The PDK used here is ASAP7 with modified .lib files: the timing, capacitance and power values were changed, while the .lef, .gds and wire RC files are unchanged. All results below are for the modified .lib, and differ from what the original PDK gives.

File: src/rtl/com_seq_control.sv
// Command sequencer: issues timed write strobes on request, with pending
// request buffering, end/timeout handling and sticky status flags.
module com_seq_control #(
  parameter int WRITE_LEN = 1,
  parameter int NUM_CMD   = 16,
  parameter int PEND_MAX  = 3,
  parameter int TIMEOUT   = 0
) (
  input  logic                         clk,
  input  logic                         reset,
  input  logic                         NewCom,
  input  logic                         ComEnd,
  output logic                         Write,
  output logic [$clog2(NUM_CMD+1)-1:0] CmdCnt,
  output logic                         Busy,
  output logic                         Done,
  output logic                         TimedOut,
  output logic                         Overflow
);

  localparam int CW = $clog2(NUM_CMD + 1);
  localparam int PW = $clog2(PEND_MAX + 1);
  localparam int LW = $clog2(WRITE_LEN + 1);
  localparam int TW = $clog2(TIMEOUT + 2);

  localparam logic [CW-1:0] CMD_LAST = CW'(NUM_CMD);
  localparam logic [PW-1:0] PEND_TOP = PW'(PEND_MAX);
  localparam logic [LW-1:0] LEN_INIT = LW'(WRITE_LEN - 1);
  localparam logic [TW-1:0] WAIT_TOP =
    TW'((TIMEOUT > 0) ? TIMEOUT - 1 : 0);

  typedef enum logic [1:0] {
    S_IDLE,
    S_WRITE,
    S_WAIT,
    S_STOP
  } state_t;

  state_t        r_state, w_state;
  logic          r_write, w_write;
  logic [CW-1:0] r_cmdcnt, w_cmdcnt;
  logic          r_busy, w_busy;
  logic          r_done, w_done;
  logic          r_to, w_to;
  logic          r_ovf, w_ovf;
  logic [PW-1:0] r_pend, w_pend;
  logic          r_endreq, w_endreq;
  logic [LW-1:0] r_len, w_len;
  logic [TW-1:0] r_wcnt, w_wcnt;
  logic          w_enter_wr;

  always_ff @(posedge clk) begin
    if (reset) begin
      r_state  <= S_IDLE;
      r_write  <= 1'b0;
      r_cmdcnt <= '0;
      r_busy   <= 1'b0;
      r_done   <= 1'b0;
      r_to     <= 1'b0;
      r_ovf    <= 1'b0;
      r_pend   <= '0;
      r_endreq <= 1'b0;
      r_len    <= '0;
      r_wcnt   <= '0;
    end else begin
      r_state  <= w_state;
      r_write  <= w_write;
      r_cmdcnt <= w_cmdcnt;
      r_busy   <= w_busy;
      r_done   <= w_done;
      r_to     <= w_to;
      r_ovf    <= w_ovf;
      r_pend   <= w_pend;
      r_endreq <= w_endreq;
      r_len    <= w_len;
      r_wcnt   <= w_wcnt;
    end
  end

  always_comb begin
    w_state    = r_state;
    w_write    = 1'b0;
    w_cmdcnt   = r_cmdcnt;
    w_done     = r_done;
    w_to       = r_to;
    w_ovf      = r_ovf;
    w_pend     = r_pend;
    w_endreq   = r_endreq;
    w_len      = r_len;
    w_wcnt     = r_wcnt;
    w_enter_wr = 1'b0;

    unique case (r_state)
      S_IDLE: w_enter_wr = 1'b1;

      S_WRITE: begin
        if (NewCom) begin
          if (r_pend == PEND_TOP) w_ovf = 1'b1;
          else w_pend = r_pend + 1'b1;
        end
        if (ComEnd) w_endreq = 1'b1;
        if (r_len == '0) begin
          if (r_cmdcnt == CMD_LAST) begin
            w_state = S_STOP;
            w_done  = 1'b1;
          end else if (r_endreq || ComEnd) begin
            w_state = S_STOP;
          end else begin
            w_state = S_WAIT;
            w_wcnt  = '0;
          end
        end else begin
          w_len   = r_len - 1'b1;
          w_write = 1'b1;
        end
      end

      S_WAIT: begin
        if (ComEnd) begin
          w_state = S_STOP;
        end else if (r_pend != '0) begin
          // a same-cycle NewCom replaces the request being consumed
          w_enter_wr = 1'b1;
          if (!NewCom) w_pend = r_pend - 1'b1;
        end else if (NewCom) begin
          w_enter_wr = 1'b1;
        end else if (TIMEOUT > 0 && r_wcnt == WAIT_TOP) begin
          w_state = S_STOP;
          w_to    = 1'b1;
        end else begin
          w_wcnt = r_wcnt + 1'b1;
        end
      end

      S_STOP: ;

      default: w_state = S_IDLE;
    endcase

    if (w_enter_wr) begin
      w_state  = S_WRITE;
      w_write  = 1'b1;
      w_len    = LEN_INIT;
      w_endreq = 1'b0;
      if (r_cmdcnt != CMD_LAST) w_cmdcnt = r_cmdcnt + 1'b1;
    end

    w_busy = (w_state == S_WRITE) || (w_state == S_WAIT);
  end

  assign Write    = r_write;
  assign CmdCnt   = r_cmdcnt;
  assign Busy     = r_busy;
  assign Done     = r_done;
  assign TimedOut = r_to;
  assign Overflow = r_ovf;

endmodule
File: config.mk
export PLATFORM = asap7
export DESIGN_NAME = com_seq_control
export DESIGN_NICKNAME = d
export VERILOG_FILES = /design/src/rtl/com_seq_control.sv
export SDC_FILE = /design/constraint.sdc
export NUM_CORES = 1
export LEC_CHECK = 0
export BUFFER_PORTS_ARGS = -buffer_cell BUFx2_ASAP7_75t_R
export CAP_MARGIN = 20
export CORE_MARGIN = 1
export CORE_UTILIZATION = 55
export CORNER = WC
export CTS_CLUSTER_SIZE = 8
export DETAILED_ROUTE_END_ITERATION = 6
export MAX_ROUTING_LAYER = M5
export PLACE_DENSITY = 0.82
export SYNTH_ARGS = -nofsm -noshare
export SYNTH_HDL_FRONTEND = slang
export SYNTH_SLANG_ARGS = --single-unit
export WC_NLDM_LIB_FILES = /design/modified/asap7sc7p5t_AO_RVT_SS_nldm_211120.lib /design/modified/asap7sc7p5t_INVBUF_RVT_SS_nldm_220122.lib /design/modified/asap7sc7p5t_OA_RVT_SS_nldm_211120.lib /design/modified/asap7sc7p5t_SIMPLE_RVT_SS_nldm_211120.lib /design/modified/asap7sc7p5t_SEQ_RVT_SS_nldm_220123.lib
File: constraint.sdc
# times in ps, capacitances in fF
create_clock -name clk -period 750 [get_ports clk]
set_clock_uncertainty 10 [all_clocks]
set_input_delay 112.5 -clock clk [delete_from_list [all_inputs] [get_ports clk]]
set_output_delay 112.5 -clock clk [all_outputs]
set_load 2 [all_outputs]
File: asap7_excerpts/config.mk
# Excerpt of asap7/config.mk
# The design's config.mk overrides what is set with ?=.
export DONT_USE_CELLS          = *x1p*_ASAP7* *xp*_ASAP7*
export DONT_USE_CELLS          += SDF* ICG*
export IO_PLACER_H             ?= M4
export IO_PLACER_V             ?= M5
export PLACE_DENSITY ?= 0.60
export MIN_ROUTING_LAYER       ?= M2
export MIN_CLK_ROUTING_LAYER   ?= M4
export MAX_ROUTING_LAYER       ?= M7
File: asap7_excerpts/tech.lef
# Excerpt of asap7/lef/asap7_tech_1x_201209.lef
LAYER M1
  TYPE ROUTING ;
  DIRECTION VERTICAL ;
  PITCH 0.036 ;
  WIDTH 0.018 ;
END M1
LAYER M2
  TYPE ROUTING ;
  DIRECTION HORIZONTAL ;
  WIDTH 0.018 ;
  PITCH 0.045 0.036 ;
END M2
LAYER M3
  TYPE ROUTING ;
  DIRECTION VERTICAL ;
  PITCH 0.036 ;
  WIDTH 0.018 ;
END M3
LAYER M4
  TYPE ROUTING ;
  DIRECTION HORIZONTAL ;
  PITCH 0.048 ;
  WIDTH 0.024 ;
END M4
LAYER M5
  TYPE ROUTING ;
  DIRECTION VERTICAL ;
  PITCH 0.048 ;
  WIDTH 0.024 ;
END M5
LAYER M6
  TYPE ROUTING ;
  DIRECTION HORIZONTAL ;
  PITCH 0.064 ;
  WIDTH 0.032 ;
END M6
LAYER M7
  TYPE ROUTING ;
  DIRECTION VERTICAL ;
  PITCH 0.064 ;
  WIDTH 0.032 ;
  TYPE ROUTING ;
  DIRECTION VERTICAL ;
END M7
# Excerpt of asap7/lef/asap7sc7p5t_28_R_1x_220121a.lef
SITE asap7sc7p5t
  CLASS CORE ;
  SIZE 0.054 BY 0.270 ;
END asap7sc7p5t
File: asap7_excerpts/setRC.tcl
# Excerpt of asap7/setRC.tcl
# Resistance in kohm and capacitance in fF, per um of wire. Final timing uses extracted values instead.
set_layer_rc -layer M2 -resistance 4.62311E-02 -capacitance 1.84542E-01
set_layer_rc -layer M3 -resistance 3.63251E-02 -capacitance 1.53955E-01
set_layer_rc -layer M4 -resistance 2.03083E-02 -capacitance 1.89434E-01
set_layer_rc -layer M5 -resistance 1.93005E-02 -capacitance 1.71593E-01
set_layer_rc -layer M6 -resistance 1.18619E-02 -capacitance 1.76146E-01
set_layer_rc -layer M7 -resistance 1.25311E-02 -capacitance 1.47030E-01
set_wire_rc -signal -resistance 3.23151E-02 -capacitance 1.73323E-01
set_wire_rc -clock -resistance 5.13971E-02 -capacitance 1.44549E-01
File: asap7_excerpts/modified/cells.lib
/* modified .lib: these are not the original PDK's values */
/* An excerpt, not the whole library; the values are the modified ones that the flow read. It holds,
   for a selection of cell families, the type with the most instances after synthesis of run 1. It
   also covers part of the worst setup path after layout of run 1. Some of that path's arcs have
   their delay table, with only the index points near the path's slews and loads. Further tables are
   examples, with their first few index points only. All files have the units and conditions of the
   first. Everything else is left out. */
/* /design/modified/asap7sc7p5t_AO_RVT_SS_nldm_211120.lib (modified) */
library (asap7sc7p5t_AO_RVT_SS_nldm_211120) {
  delay_model : table_lookup;
  capacitive_load_unit (1,ff);
  leakage_power_unit : "1pW";
  time_unit : "1ps";
  voltage_unit : "1V";
  nom_voltage : 0.63;
  lu_table_template (delay_template_7x7_x1) {
    variable_1 : input_net_transition;
    variable_2 : total_output_net_capacitance;
  }
  cell (AO21x1_ASAP7_75t_R) {
    area : 0.08748;
    leakage_power () {
      value : 1388.15;
    }
    pin (Y) {
      direction : output;
      function : "(A1 * A2) + (B)";
      timing () {
        related_pin : "A1";
        timing_sense : positive_unate;
        timing_type : combinational;
        cell_rise (delay_template_7x7_x1) {
          index_1 ("5, 10");
          index_2 ("0.72, 1.44, 2.88");
          values ( \
            "16.1901, 19.6352, 25.9825", \
            "17.0186, 20.4657, 26.8121" \
          );
        }
      }
    }
    pin (A1) {
      direction : input;
      capacitance : 0.653423;
    }
    pin (A2) {
      direction : input;
      capacitance : 0.67088;
    }
    pin (B) {
      direction : input;
      capacitance : 0.672009;
    }
  }
}
/* /design/modified/asap7sc7p5t_INVBUF_RVT_SS_nldm_220122.lib (modified) */
library (asap7sc7p5t_INVBUF_RVT_SS_nldm_211120) {
  lu_table_template (delay_template_7x7_x1) {
    variable_1 : input_net_transition;
    variable_2 : total_output_net_capacitance;
  }
  power_lut_template (power_template_7x7_x1) {
    variable_1 : input_transition_time;
    variable_2 : total_output_net_capacitance;
  }
  cell (BUFx12f_ASAP7_75t_R) {
    area : 0.26244;
    leakage_power () {
      value : 8712.86;
    }
    pin (Y) {
      direction : output;
      function : "A";
    }
    pin (A) {
      direction : input;
      capacitance : 2.95907;
    }
  }
  cell (BUFx2_ASAP7_75t_R) {
    area : 0.0729;
    pin (Y) {
      direction : output;
      function : "A";
      timing () {
        related_pin : "A";
        timing_sense : positive_unate;
        timing_type : combinational;
        cell_rise (delay_template_7x7_x1) {
          index_1 ("40, 80");
          index_2 ("1.44, 2.88");
          values ( \
            "38.9041, 44.5157", \
            "49.7071, 55.4767" \
          );
        }
      }
    }
    pin (A) {
      direction : input;
      capacitance : 0.68884;
    }
  }
  cell (INVx1_ASAP7_75t_R) {
    area : 0.04374;
    leakage_power () {
      value : 601.084;
    }
    pin (Y) {
      direction : output;
      function : "!A";
      timing () {
        related_pin : "A";
        timing_sense : negative_unate;
        timing_type : combinational;
        cell_rise (delay_template_7x7_x1) {
          index_1 ("40, 80, 160");
          index_2 ("1.44, 2.88, 5.76");
          values ( \
            "26.0214, 35.7986, 53.6864", \
            "34.9215, 48.4263, 68.4223", \
            "46.4252, 65.2952, 93.3342" \
          );
        }
      }
      internal_power () {
        related_pin : "A";
        rise_power (power_template_7x7_x1) {
          index_1 ("5, 10, 20");
          index_2 ("0.72, 1.44, 2.88");
          values ( \
            "0.0987548, 0.100279, 0.101363", \
            "0.0959317, 0.0981047, 0.0993822", \
            "0.092697, 0.0941994, 0.0958003" \
          );
        }
      }
    }
    pin (A) {
      direction : input;
      capacitance : 0.625067;
    }
  }
}
/* /design/modified/asap7sc7p5t_OA_RVT_SS_nldm_211120.lib (modified) */
library (asap7sc7p5t_OA_RVT_SS_nldm_211120) {
  lu_table_template (delay_template_7x7_x1) {
    variable_1 : input_net_transition;
    variable_2 : total_output_net_capacitance;
  }
  power_lut_template (power_template_7x7_x1) {
    variable_1 : input_transition_time;
    variable_2 : total_output_net_capacitance;
  }
  cell (OA211x2_ASAP7_75t_R) {
    area : 0.11664;
    leakage_power () {
      value : 1459.07;
    }
    pin (Y) {
      direction : output;
      function : "(A1 * B * C) + (A2 * B * C)";
      timing () {
        related_pin : "A1";
        timing_sense : positive_unate;
        timing_type : combinational;
        cell_rise (delay_template_7x7_x1) {
          index_1 ("5, 10, 20");
          index_2 ("1.44, 2.88, 5.76");
          values ( \
            "21.5653, 25.2843, 31.5095", \
            "22.3562, 26.066, 32.2988", \
            "24.0441, 27.7648, 33.9867" \
          );
        }
      }
      internal_power () {
        related_pin : "C";
        when : "(!A1 * A2 * B)";
        rise_power (power_template_7x7_x1) {
          index_1 ("5, 10");
          index_2 ("1.44, 2.88");
          values ( \
            "0.111037, 0.113947", \
            "0.110515, 0.113433" \
          );
        }
      }
    }
    pin (A1) {
      direction : input;
      capacitance : 0.515871;
    }
    pin (A2) {
      direction : input;
      capacitance : 0.548799;
    }
    pin (B) {
      direction : input;
      capacitance : 0.416034;
    }
    pin (C) {
      direction : input;
      capacitance : 0.427678;
    }
  }
}
/* /design/modified/asap7sc7p5t_SIMPLE_RVT_SS_nldm_211120.lib (modified) */
library (asap7sc7p5t_SIMPLE_RVT_SS_nldm_211120) {
  lu_table_template (delay_template_7x7_x1) {
    variable_1 : input_net_transition;
    variable_2 : total_output_net_capacitance;
  }
  cell (AND2x2_ASAP7_75t_R) {
    area : 0.08748;
    leakage_power () {
      value : 1106.65;
    }
    pin (Y) {
      direction : output;
      function : "(A * B)";
      timing () {
        related_pin : "A";
        timing_sense : positive_unate;
        timing_type : combinational;
        cell_rise (delay_template_7x7_x1) {
          index_1 ("5, 10, 20");
          index_2 ("1.44, 2.88, 5.76");
          values ( \
            "22.9486, 27.55, 35.6546", \
            "24.105, 28.7042, 36.8144", \
            "26.2295, 30.8143, 38.922" \
          );
        }
      }
    }
    pin (A) {
      direction : input;
      capacitance : 0.639919;
    }
    pin (B) {
      direction : input;
      capacitance : 0.701255;
    }
  }
  cell (NAND2x1_ASAP7_75t_R) {
    area : 0.08748;
    leakage_power () {
      value : 418.159;
    }
    pin (Y) {
      direction : output;
      function : "(!A) + (!B)";
      timing () {
        related_pin : "A";
        timing_sense : negative_unate;
        timing_type : combinational;
        cell_rise (delay_template_7x7_x1) {
          index_1 ("5, 10");
          index_2 ("0.72, 1.44");
          values ( \
            "15.2472, 20.0818", \
            "16.9219, 21.7981" \
          );
        }
      }
    }
    pin (A) {
      direction : input;
      capacitance : 0.943397;
    }
    pin (B) {
      direction : input;
      capacitance : 0.942933;
    }
  }
  cell (NOR2x1_ASAP7_75t_R) {
    area : 0.08748;
    leakage_power () {
      value : 1014.4;
    }
    pin (Y) {
      direction : output;
      function : "(!A * !B)";
      timing () {
        related_pin : "A";
        timing_sense : negative_unate;
        timing_type : combinational;
        cell_rise (delay_template_7x7_x1) {
          index_1 ("5, 10");
          index_2 ("0.72, 1.44, 2.88");
          values ( \
            "12.2713, 16.3634, 24.4583", \
            "13.7076, 17.83, 25.9582" \
          );
        }
      }
    }
    pin (A) {
      direction : input;
      capacitance : 1.03423;
    }
    pin (B) {
      direction : input;
      capacitance : 1.05122;
    }
  }
  cell (OR3x1_ASAP7_75t_R) {
    area : 0.08748;
    leakage_power () {
      value : 552.8;
    }
    pin (Y) {
      direction : output;
      function : "(A) + (B) + (C)";
      timing () {
        related_pin : "A";
        timing_sense : positive_unate;
        timing_type : combinational;
        cell_rise (delay_template_7x7_x1) {
          index_1 ("5, 10, 20");
          index_2 ("0.72, 1.44");
          values ( \
            "12.7055, 15.9243", \
            "13.8574, 17.092", \
            "16.1544, 19.3719" \
          );
        }
      }
    }
    pin (A) {
      direction : input;
      capacitance : 0.642539;
    }
    pin (B) {
      direction : input;
      capacitance : 0.597757;
    }
    pin (C) {
      direction : input;
      capacitance : 0.598366;
    }
  }
  cell (TIELOx1_ASAP7_75t_R) {
    area : 0.04374;
    leakage_power () {
      value : 1.10829;
    }
    pin (L) {
      direction : output;
      function : "0";
    }
  }
}
/* /design/modified/asap7sc7p5t_SEQ_RVT_SS_nldm_220123.lib (modified) */
library (asap7sc7p5t_SEQ_RVT_SS_nldm_220123) {
  lu_table_template (delay_template_7x7) {
    variable_1 : input_net_transition;
    variable_2 : total_output_net_capacitance;
  }
  power_lut_template (passive_power_template_7x1) {
    variable_1 : input_transition_time;
  }
  cell (DFFHQNx1_ASAP7_75t_R) {
    area : 0.2916;
    leakage_power () {
      value : 1888.94;
    }
    pin (QN) {
      direction : output;
      function : "IQN";
      timing () {
        related_pin : "CLK";
        timing_sense : non_unate;
        timing_type : rising_edge;
        cell_fall (delay_template_7x7) {
          index_1 ("20, 40, 80, 160");
          index_2 ("1.44, 2.88, 5.76");
          values ( \
            "80.1985, 92.8876, 111.369", \
            "86.8213, 99.5133, 117.998", \
            "97.1329, 109.82, 128.302", \
            "111.569, 124.291, 142.774" \
          );
        }
      }
    }
    pin (CLK) {
      direction : input;
      capacitance : 0.442172;
      internal_power () {
        when : "(!D * !QN)";
        fall_power (passive_power_template_7x1) {
          index_1 ("5, 10");
          values ( \
            "0.293346, 0.291979" \
          );
        }
      }
    }
    pin (D) {
      direction : input;
      capacitance : 0.519479;
    }
    ff (IQN,IQNN) {
      clocked_on : "CLK";
      next_state : "!D";
    }
  }
}
(results with the modified .lib)
== Use of the excerpt's cells after synthesis of run 1 ==
Cells by type
  DFFHQNx1: count 14, total area 4.082 µm²
  INVx1: count 14, total area 0.612 µm²
  OA211x2: count 4, total area 0.467 µm²
  AND2x2: count 4, total area 0.350 µm²
  AO21x1: count 4, total area 0.350 µm²
  NOR2x1: count 4, total area 0.350 µm²
  OR3x1: count 4, total area 0.350 µm²
  NAND2x1: count 2, total area 0.175 µm²
  BUFx12f: count 1, total area 0.262 µm²
  BUFx2: count 1, total area 0.073 µm²
  TIELOx1: count 1, total area 0.044 µm²
  types not in the excerpt (16): count 26, total area 2.989 µm²
  all cells: count 79, total area 10.104 µm²

== Slew, load and delay along the final worst setup path of run 1 ==
Extracted parasitics: loads include the wires, and delays are computed at the effective capacitance, not at the whole load.
Start of the path
  path type: register to output
  launch clock arrival: 67.6 ps
Arcs
  DFFHQNx1: arc CLK to QN, edges rise to fall, wire delay to the input 0.0 ps, input slew 42.0 ps, fanout 6, output load 4.56 fF, cell delay 110.7 ps
  INVx1: arc A to Y, edges fall to rise, wire delay to the input 0.2 ps, input slew 71.5 ps, fanout 3, output load 2.73 fF, cell delay 44.3 ps
  BUFx2: arc A to Y, edges rise to rise, wire delay to the input 0.2 ps, input slew 54.6 ps, fanout 1, output load 2.10 fF, cell delay 45.4 ps
At the end point
  arrival time: 268.6 ps
  required time: 627.5 ps
  path slack: 358.9 ps

(results with the modified .lib)
==> results.ini, run 1 <==
[clock_network]
clockBufferDepth = 2
clk_latency_ps = 68
cts_setup_buffers = 0
cts_sinks = 14
htreeDepth = 1
clk_pin_slew_worst_paths_ps = 42
cts_tree = built
ctsResizeCount = 0
cts_root_buf = BUFx2
cts-hold-fix-buffers = 0
cts_buffers = 3

[worst_hold_path]
hp-class = in -> reg
hp-start = reset
min_path_cells = 2
min_to = CmdCnt[0]$_SDFFE_PP0P_

[synthesis]
yosysSeqAreaShare_pct = 40.4
post-synth-top-area-fraction_pct = 40.4
ys_async_sr_fraction_pct = 0
synthXorXnorAreaFrac_pct = 0
synth-simple-area-share_pct = 24.0
synth_comb_area_leader = compound AO/OA/AOI/OAI gates
synthAdderAreaFrac_pct = 0
ys.flop_type = DFFHQNx1
yosys-top-cells-count = DFFHQNx1, INVx1
synthTopCellsByArea = DFFHQNx1, INVx1, OA211x2
yosysUniqueCellTypes = 27
synth_compound_area_share_pct = 24.7
netlist_area_sq_um = 10.1
ys_seq_elements = 14
yosys_warnings = 1
synth_area_leader_cell = DFFHQNx1
netlist_instances = 79
syn_nets = 83
syn_avg_cell_area_sq_um = 0.128

[floorplanning]
initial_utilization_pct = 59.2
die_x_um = 6.29
rows = 15
die_area_sq_um = 39.5
ioPinCount = 14
die_y_um = 6.29
core_area_sq_um = 17.1

[global_routing]
grt_use_total_pct = 6.38
grt_first_pass_wirelength_um = 261
grt_max_degree = 13
grt_pass1_vias = 665
overflow = 0

[timing]
fin_crit_ps = 391
final_hold_viol_count = 0
rsz0062_at_grt = false
fmax_ghz = 2.56
tightest_slew_ps = 113
setup_viol = 0
relSlewSlack_pct = 64.8
drv_slew = 0
fin_setup_tns_ps = 0
period_share_pct = 52.1

[place]
io_buffer_count = 12
hpwl_um = 120
gp_congestion = 0.493

[worst_setup_path]
r2r-end = CmdCnt[4]$_SDFFE_PP0P_
end_kind = primary output
path_class = reg -> out
crit_path_max_incr_delay_ps = 111
slowest_stage = DFFHQNx1
worstRegToRegCells = 4
cp.required_ps = 628
worstPathCellList = INVx1, BUFx2
critPathLaunch = CmdCnt[0]$_SDFFE_PP0P_
r2r_start = r_state[1]$_SDFF_PP0_
reg2reg_slack_ps = 447
path_max_fanout = 6
cp.arrival_ps = 269
critPathLaunchType = flip-flop

[layout]
area_delta_synth_final_pct = 17.0
n_antenna_cell = 0
finalNetCount = 98
final_util_pct = 69.3
layout-drive-gt1-share_pct = 36.6

[routing]
wire_per_inst_um = 1.21
drt-total-wl_um = 149
drc = 0
ant_nets = 0
vias = 714
firstDrtPassIters = 2
drt_iter0_markers = 3
viasPerCell = 5.80

[job]
cap_viol_max_count = 0

[power_and_ir_drop]
powerDensity_mw_per_mm2 = 2560
ir_worst_vdd_mv = 0.955
p_leak_nw = 95.2

[run_status]
run_status = finished clean

registers in the layout, indices dropped and copies added (netlist names):
name,count
Overflow,1
Write,1
r_pend,2
Done,1
r_endreq,1
CmdCnt,5
Busy,1
r_state,2
power by group:
| part | leakage [nW] | switching, mW | internal, mW |
|---|---|---|---|
| sequential | 22.6 | 0.00139 | 0.0121 |
| combinational | 69.4 | 0.00406 | 0.00239 |
| clock | 3.27 | 0.00554 | 0.00471 |
cell type report:
class / count / area, sq um
Clock buffer: 4 / 0.306
Fill cell: 93 / 5.23
Inverter: 16 / 0.729
Multi-Input combinational cell: 46 / 4.91
Sequential cell: 14 / 4.08
Tap cell: 30 / 0.875
Tie cell: 1 / 0.0437
Timing Repair Buffer: 12 / 0.875
how the worst max path moves through the flow:
| stage | to | depth (start not counted) | slack (ps) |
|---|---|---|---|
| floorplan | CmdCnt[0]$_SDFFE_PP0P_ | 5 | 455 |
| global placement | r_pend[1]$_SDFFE_PP0P_ | 5 | 436 |
| detailed placement | r_pend[1]$_SDFFE_PP0P_ | 5 | 433 |
| CTS | CmdCnt[0] | 2 | 359 |
| global route | CmdCnt[0] | 2 | 348 |
| finish | CmdCnt[0] | 2 | 359 |
cell usage in the layout (no fill, tap or decap), types with 2 or more instances in the layout:
cell type,count
AND3x1,3
OA21x2,3
OA211x2,4
BUFx2,15
OAI21x1,4
NOR2x1,4
OR3x1,4
NAND2x1,2
INVx2,2
INVx1,14
DFFHQNx1,14
AND5x1,2
AO21x1,4
AOI21x1,2
AND2x2,4
layer usage:
metal / vias up / GRT usage, % / wire length [um]
M7: - / - / 0
M5: 0 / 2.53 / 5
M6: 0 / - / 0
M3: 37 / 8.76 / 67
M4: 11 / 1.44 / 11
M1: 297 / - / -
M2: 369 / 11.4 / 64
cell families after synthesis:
logic type / after synthesis
AOI/OAI and AO/OA: 21
buffers and inverters: 18
DFF: 14
other: 1
and+or+nand+nor: 25
worst max-delay path, delay by kind of cell, from the launching register on:
family / cells / cell delay (ps)
buffers and inverters: 2 / 90
DFF: 1 / 111
metrics by stage:
stage               hold WS, ps  power [mW]  std cells  setup WS [ps]  area [sq um]
floorplan                  74.2      0.0198         79            455          10.1
global placement           75.4      0.0204        119            436          11.5
detailed placement         75.2      0.0205        119            433          11.5
CTS                        52.3      0.0304        123            359          11.8
global route               50.1      0.0314        123            348          11.8
finish                     53.0      0.0303        123            359          11.8
Note: power is estimated with default switching activity, not from simulation.
==> inputs of run 2 (changes only) <==
--- a/config.mk
+++ b/config.mk
@@ -8,12 +8,12 @@
 export BUFFER_PORTS_ARGS = -buffer_cell BUFx2_ASAP7_75t_R
 export CAP_MARGIN = 20
 export CORE_MARGIN = 1
-export CORE_UTILIZATION = 55
+export CORE_UTILIZATION = 48
 export CORNER = WC
 export CTS_CLUSTER_SIZE = 8
 export DETAILED_ROUTE_END_ITERATION = 6
 export MAX_ROUTING_LAYER = M5
-export PLACE_DENSITY = 0.82
+export PLACE_DENSITY = 0.76
 export SYNTH_ARGS = -nofsm -noshare
 export SYNTH_HDL_FRONTEND = slang
 export SYNTH_SLANG_ARGS = --single-unit
==> constraint.sdc (replaced) <==
# times in ps, capacitances in fF
create_clock -name clk -period 340 [get_ports clk]
set_clock_uncertainty 10 [all_clocks]
set_input_delay 51 -clock clk [delete_from_list [all_inputs] [get_ports clk]]
set_output_delay 51 -clock clk [all_outputs]
set_load 2 [all_outputs]
(results with the modified .lib)
==> results.ini, run 2 (synthesis gave the netlist of run 1 again) <==
[floorplanning]
die_area_sq_um = 43.4  ; was 39.5 sq um
ioPinCount = 14  ; unchanged
core_area_sq_um = 19.6  ; was 17.1 sq um
rows = 16  ; was 15
initial_utilization_pct = 51.6  ; was 59.2%
die_x_um = 6.59  ; was 6.29 um
die_y_um = 6.59  ; was 6.29 um

[clock_network]
clockBufferDepth = 2  ; unchanged
cts_sinks = 14  ; unchanged
cts_buffers = 3  ; unchanged
cts_tree = built  ; unchanged
cts_root_buf = BUFx2  ; unchanged
clk_latency_ps = 69  ; was 68 ps
htreeDepth = 1  ; unchanged
clk_pin_slew_worst_paths_ps = 42  ; about the same

[worst_setup_path]
reg2reg_slack_ps = 37  ; was 447 ps
path_max_fanout = 5  ; was 6
end_kind = primary output  ; unchanged
critPathLaunchType = flip-flop  ; unchanged
r2r_start = r_state[1]$_SDFF_PP0_  ; unchanged
r2r-end = CmdCnt[4]$_SDFFE_PP0P_  ; unchanged
cp.arrival_ps = 259  ; was 269 ps
path_class = reg -> out  ; unchanged
cp.required_ps = 279  ; was 628 ps
worstRegToRegCells = 4  ; unchanged

[global_routing]
grt_first_pass_wirelength_um = 256  ; was 261 um
grt_max_degree = 13  ; unchanged
grt_pass1_vias = 637  ; was 665
grt_use_total_pct = 6.19  ; was 6.38%
overflow = 0  ; unchanged

[worst_hold_path]
hp-start = NewCom  ; was reset
min_path_cells = 3  ; was 2
hp-class = in -> reg  ; unchanged
min_to = Overflow$_SDFFE_PP0P_  ; was CmdCnt[0]$_SDFFE_PP0P_

[layout]
fillers = 99  ; was 93
n_antenna_cell = 0  ; unchanged
finalNetCount = 101  ; was 98
largest_reg_flops = 5  ; unchanged
final_cell_count_no_fill = 128  ; was 123
design_area_sq_um = 12.1  ; was 11.8 sq um
layout-drive-gt1-share_pct = 38.5  ; was 36.6%
final_common_cell = BUFx2  ; unchanged
area_delta_synth_final_pct = 19.8  ; was 17.0%
final_util_pct = 61.8  ; was 69.3%
layout_common_cells = BUFx2, DFFHQNx1, INVx1  ; unchanged

[timing]
rsz0062_at_grt = false  ; unchanged
fin_setup_tns_ps = 0  ; unchanged
tightest_slew_ps = 111  ; was 113 ps
drv_slew = 0  ; unchanged
fin_crit_ps = 320
final_hold_viol_count = 0  ; unchanged
period_share_pct = 94.1
relSlewSlack_pct = 65.2  ; was 64.8%
setup_viol = 0  ; unchanged
fmax_ghz = 3.13

[place]
dpl_cell_area_sq_um = 11.6  ; was 11.5 sq um
gp_congestion = 0.510  ; was 0.493
hpwl_um = 117  ; was 120 um
dpl.cell_count = 121  ; was 119
io_buffer_count = 12  ; unchanged

[routing]
vias = 723  ; was 714
m2Wirelength_um = 57  ; was 64 um
viasPerCell = 5.65  ; was 5.80
dr_wl_m4_um = 14  ; was 11 um
drc = 0  ; unchanged
drt-total-wl_um = 158  ; was 149 um
ant_nets = 0  ; unchanged
route.m3.wl_um = 76  ; was 67 um
firstDrtPassIters = 2  ; unchanged
wire_per_inst_um = 1.23  ; was 1.21 um
drt_iter0_markers = 23  ; was 3

[power_and_ir_drop]
ir_worst_vdd_mv = 1.67  ; was 0.955 mV
powerDensity_mw_per_mm2 = 5630  ; was 2560 mW/mm^2
p_leak_nw = 97.6  ; was 95.2 nW

[job]
cap_viol_max_count = 0  ; unchanged

[run_status]
run_status = finished clean  ; unchanged

-- run 2: changes by cell type in the layout (fill, tap and decap cells not counted) --
cell,previous run,this run
BUFx2,15,18
-- run 2: layer usage --
metal  share of wire (%)  track usage, %
M2                    36            9.74
M3                    48            8.31
M4                   8.9            2.28
M5                   5.7            3.25
M6                     0               -
M7                     0               -
-- run 2: power by group --
group / leakage (nW) / switching [mW] / internal [mW]
Sequential: 22.6 / 0.00295 / 0.0267
Clock: 3.27 / 0.0127 / 0.0104
Combinational: 71.8 / 0.00938 / 0.00591
-- run 2: worst max-delay path by stage --
stage / cells after the start / start / slack [ps] / endpoint
3_5_place_dp: 4 / r_state[1]$_SDFF_PP0_ / 45 / CmdCnt[4]$_SDFFE_PP0P_
4_1_cts: 2 / CmdCnt[0]$_SDFFE_PP0P_ / 9 / CmdCnt[0]
3_3_place_gp: 4 / r_state[1]$_SDFF_PP0_ / 50 / CmdCnt[4]$_SDFFE_PP0P_
6_report: 2 / CmdCnt[0]$_SDFFE_PP0P_ / 20 / CmdCnt[0]
5_1_grt: 2 / CmdCnt[0]$_SDFFE_PP0P_ / 10 / CmdCnt[0]
2_1_floorplan: 5 / r_state[1]$_SDFF_PP0_ / 45 / CmdCnt[0]$_SDFFE_PP0P_
-- run 2: through the flow --
step / worst slack (ps) / power (mW) / hold WS [ps]
after global placement: 49.5 / 0.0449 / 71.6
after floorplan: 44.7 / 0.0436 / 30.3
final: 20.1 / 0.0682 / 14.9
after CTS: 9.39 / 0.0675 / 14.5
after detailed placement: 44.6 / 0.0451 / 71.0
after global routing: 9.89 / 0.0707 / 12.4
-- run 2: critical path, cell delays in order (launching register included) --
cell      delay [ps]
DFFHQNx1         105
INVx1             40
BUFx2             44
-- run 2: final cells by class --
type	instances	area, sq um	area share, %
tie	1	0.0437	0.361
inverter	16	0.729	6.02
timing repair buffer	15	1.09	9.04
sequential	14	4.08	33.7
clock buffer	4	0.306	2.53
tap	32	0.933	7.71
multi-input combinational	46	4.91	40.6
-- run 2: timing repair --
action / CTS / global route
gates resized for setup: 0 / 0
setup endpoints to repair: 0 / 1
endpoints found under the hold margin: 3 / 0
setup buffers: 0 / 2
hold buffers: 1 / 0
==> inputs of run 3 (changes only) <==
--- a/config.mk
+++ b/config.mk
@@ -5,15 +5,18 @@
 export SDC_FILE = /design/constraint.sdc
 export NUM_CORES = 1
 export LEC_CHECK = 0
+export ABC_AREA = 1
 export BUFFER_PORTS_ARGS = -buffer_cell BUFx2_ASAP7_75t_R
 export CAP_MARGIN = 20
 export CORE_MARGIN = 1
-export CORE_UTILIZATION = 48
+export CORE_UTILIZATION = 50
 export CORNER = WC
 export CTS_CLUSTER_SIZE = 8
 export DETAILED_ROUTE_END_ITERATION = 6
+export HOLD_SLACK_MARGIN = 3.0
 export MAX_ROUTING_LAYER = M5
-export PLACE_DENSITY = 0.76
+export PLACE_DENSITY = 0.77
+export SLEW_MARGIN = 40
 export SYNTH_ARGS = -nofsm -noshare
 export SYNTH_HDL_FRONTEND = slang
 export SYNTH_SLANG_ARGS = --single-unit
(results with the modified .lib)
==> results.ini, run 3 <==
[synthesis]
netlist_area_sq_um = 12.5  ; was 10.1 sq um
yosys-top-cells-count = INVx1, DFFHQNx1, OAI21x1  ; was DFFHQNx1, INVx1
yosysSeqAreaShare_pct = 32.7  ; was 40.4%
synth_area_leader_cell = DFFHQNx1  ; unchanged
netlist_instances = 102  ; was 79
ys.flop_type = DFFHQNx1  ; unchanged
yosys_warnings = 1  ; unchanged
syn_avg_cell_area_sq_um = 0.123  ; was 0.128 sq um
post-synth-top-area-fraction_pct = 32.7  ; was 40.4%
ys_async_sr_fraction_pct = 0  ; unchanged
ys_seq_elements = 14  ; unchanged
synth_most_common_cell = INVx1
synthTopCellsByArea = DFFHQNx1, OAI21x1, AOI21x1  ; was DFFHQNx1, INVx1, OA211x2
syn_nets = 106  ; was 83
yosysUniqueCellTypes = 28  ; was 27

[clock_network]
clk_pin_slew_worst_paths_ps = 41  ; was 42 ps
htreeDepth = 1  ; unchanged
cts-hold-fix-buffers = 0  ; was 1
cts_setup_buffers = 0  ; unchanged
cts_sinks = 14  ; unchanged
cts_root_buf = BUFx2  ; unchanged
ctsResizeCount = 0  ; unchanged
cts_buffers = 3  ; unchanged
clk_latency_ps = 68  ; was 69 ps
cts_tree = built  ; unchanged
clockBufferDepth = 2  ; unchanged

[power_and_ir_drop]
clockPowerShare_pct = 25.4  ; was 33.9%
ir_worst_vdd_mv = 2.08  ; was 1.67 mV
netSwitchingFraction_pct = 42.7  ; was 36.7%
combPwrFrac_pct = 33.8  ; was 22.5%
internal-power_mw = 0.0428  ; was 0.0430 mW
powerDensity_mw_per_mm2 = 5140  ; was 5630 mW/mm^2
p_switching_mw = 0.0320  ; was 0.0250 mW
seqPwrFrac_pct = 40.7  ; was 43.6%
p_leak_nw = 113  ; was 97.6 nW
total_power_mw = 0.0749  ; was 0.0682 mW

[floorplanning]
initial_utilization_pct = 51.8  ; was 51.6%
die_y_um = 7.00  ; was 6.59 um
ioPinCount = 14  ; unchanged
die_area_sq_um = 49.0  ; was 43.4 sq um
rows = 18  ; was 16
core_area_sq_um = 24.1  ; was 19.6 sq um
die_x_um = 7.00  ; was 6.59 um

[worst_hold_path]
min_to = r_state[1]$_SDFF_PP0_  ; was Overflow$_SDFFE_PP0P_
hp-start = reset  ; was NewCom
hp-class = in -> reg  ; unchanged
min_path_cells = 2  ; was 3

[global_routing]
grt_use_total_pct = 6.67  ; was 6.19%
grt_pass1_vias = 812  ; was 637
grt_max_degree = 9  ; was 13
grt_first_pass_wirelength_um = 325  ; was 256 um
overflow = 0  ; unchanged

[routing]
viasPerCell = 5.50  ; was 5.65
drt-total-wl_um = 186  ; was 158 um
vias = 841  ; was 723
drc = 0  ; unchanged
wire_per_inst_um = 1.22  ; was 1.23 um
drt_iter0_markers = 10  ; was 23
firstDrtPassIters = 2  ; unchanged
ant_nets = 0  ; unchanged

[timing]
relSlewSlack_pct = 63.2  ; was 65.2%
final_hold_viol_count = 0  ; unchanged
period_share_pct = 93.7  ; was 94.1%
fmax_ghz = 3.14  ; was 3.13 GHz
whs_ps = 8.20  ; was 14.9 ps
fin_setup_tns_ps = 0  ; unchanged
tightest_slew_ps = 118  ; was 111 ps
fin_crit_ps = 319  ; was 320 ps
setup_viol = 0  ; unchanged
drv_slew = 0  ; unchanged
rsz0062_at_grt = false  ; unchanged

[worst_setup_path]
r2r_start = r_state[1]$_SDFF_PP0_  ; unchanged
end_kind = primary output  ; unchanged
cp.arrival_ps = 258  ; was 259 ps
path_class = reg -> out  ; unchanged
critPathLaunchType = flip-flop  ; unchanged
cp.required_ps = 279  ; about the same
worstRegToRegCells = 6  ; was 4
reg2reg_slack_ps = 26  ; was 37 ps
path_max_fanout = 3  ; was 5
r2r-end = r_pend[0]$_SDFFE_PP0P_  ; was CmdCnt[4]$_SDFFE_PP0P_

[layout]
layout_common_cells = BUFx2, INVx1, DFFHQNx1  ; was BUFx2, DFFHQNx1, INVx1
seqCellArea_sq_um = 4.08  ; unchanged
multiInputGateArea_sq_um = 7.10  ; was 4.91 sq um
finalNetCount = 123  ; was 101
layout-drive-gt1-share_pct = 30.8  ; was 38.5%
largest_reg_flops = 5  ; unchanged
final_cell_count_no_fill = 153  ; was 128
fillers = 140  ; was 99
final_common_cell = BUFx2  ; unchanged
area_delta_synth_final_pct = 16.6  ; was 19.8%
n_antenna_cell = 0  ; unchanged

[run_status]
run_status = finished clean  ; unchanged

[place]
hpwl_um = 156  ; was 117 um
dpl.cell_count = 150  ; was 121
io_buffer_count = 12  ; unchanged
gp_congestion = 0.514  ; was 0.510

[job]
cap_viol_max_count = 0  ; unchanged

-- run 3: cell count changes in the layout (fill, tap and decap cells not counted), moves of 2 or more --
cell     change
NOR2x2       +3
OA211x2      -3
INVx5        +2
OR3x1        +2
NOR2x1       +5
AND2x2       -2
NAND2x1      +5
AND5x1       -2
AOI21x1      +5
OAI21x1      +6
-- run 3: logic make-up after synthesis --
kind of cell / Yosys count / synth area share [%]
AO/OA/AOI/OAI: 29 / 27.0
other: 1 / 0.350
XOR/XNOR: 2 / 2.68
flip-flops: 14 / 32.7
buffers and inverters: 22 / 10.2
AND/OR/NAND/NOR: 34 / 27.2
-- run 3: critical path, stage by stage, from the launching register on --
cell	delay, ps
DFFHQNx1	99
INVx1	44
BUFx2	47
-- run 3: worst max path at each step --
stage | startpoint | end | slack [ps] | depth (start not counted)
floorplan | r_state[1]$_SDFF_PP0_ | r_pend[0]$_SDFFE_PP0P_ | 47 | 6
global placement | r_state[1]$_SDFF_PP0_ | r_pend[0]$_SDFFE_PP0P_ | 38 | 6
detailed placement | r_state[1]$_SDFF_PP0_ | r_pend[0]$_SDFFE_PP0P_ | 32 | 6
CTS | CmdCnt[4]$_SDFFE_PP0P_ | CmdCnt[4] | 18 | 2
global route | CmdCnt[4]$_SDFFE_PP0P_ | CmdCnt[4] | 8 | 2
finish | CmdCnt[4]$_SDFFE_PP0P_ | CmdCnt[4] | 21 | 2
-- run 3: per-layer routing --
metal	up-vias	global-route usage [%]	wire length (um)
M1	356	-	-
M2	438	10.9	79
M3	35	9.76	85
M4	12	1.35	10
M5	0	3.10	10
M6	0	-	0
M7	-	-	0
-- run 3: metrics by stage --
stage / setup slack (ps) / area (sq um) / util [%]
after floorplan: 47.3 / 12.5 / -
after global placement: 38.4 / 14.3 / 59.4
after detailed placement: 31.7 / 14.3 / 59.4
after CTS: 18.5 / 14.6 / 60.3
after global routing: 8.18 / 14.6 / 60.3
final: 21.3 / 14.6 / 60.3
-- run 3: layout make-up --
type | count | area share (%)
Timing Repair Buffer | 14 | 7.01
Tap cell | 36 | 7.21
Multi-Input combinational cell | 65 | 48.7
Inverter | 20 | 7.21
Clock buffer | 3 | 1.50
Sequential cell | 14 | 28.0
Tie cell | 1 | 0.300
-- run 3: power by group through the flow --
stage | logic (mW) | registers, mW | clock network (mW)
after floorplan | 0.0210 | 0.0316 | 0
after global placement | 0.0253 | 0.0314 | 0
after detailed placement | 0.0255 | 0.0315 | 0
after CTS | 0.0255 | 0.0305 | 0.0194
after global routing | 0.0266 | 0.0307 | 0.0210
final | 0.0253 | 0.0305 | 0.0190
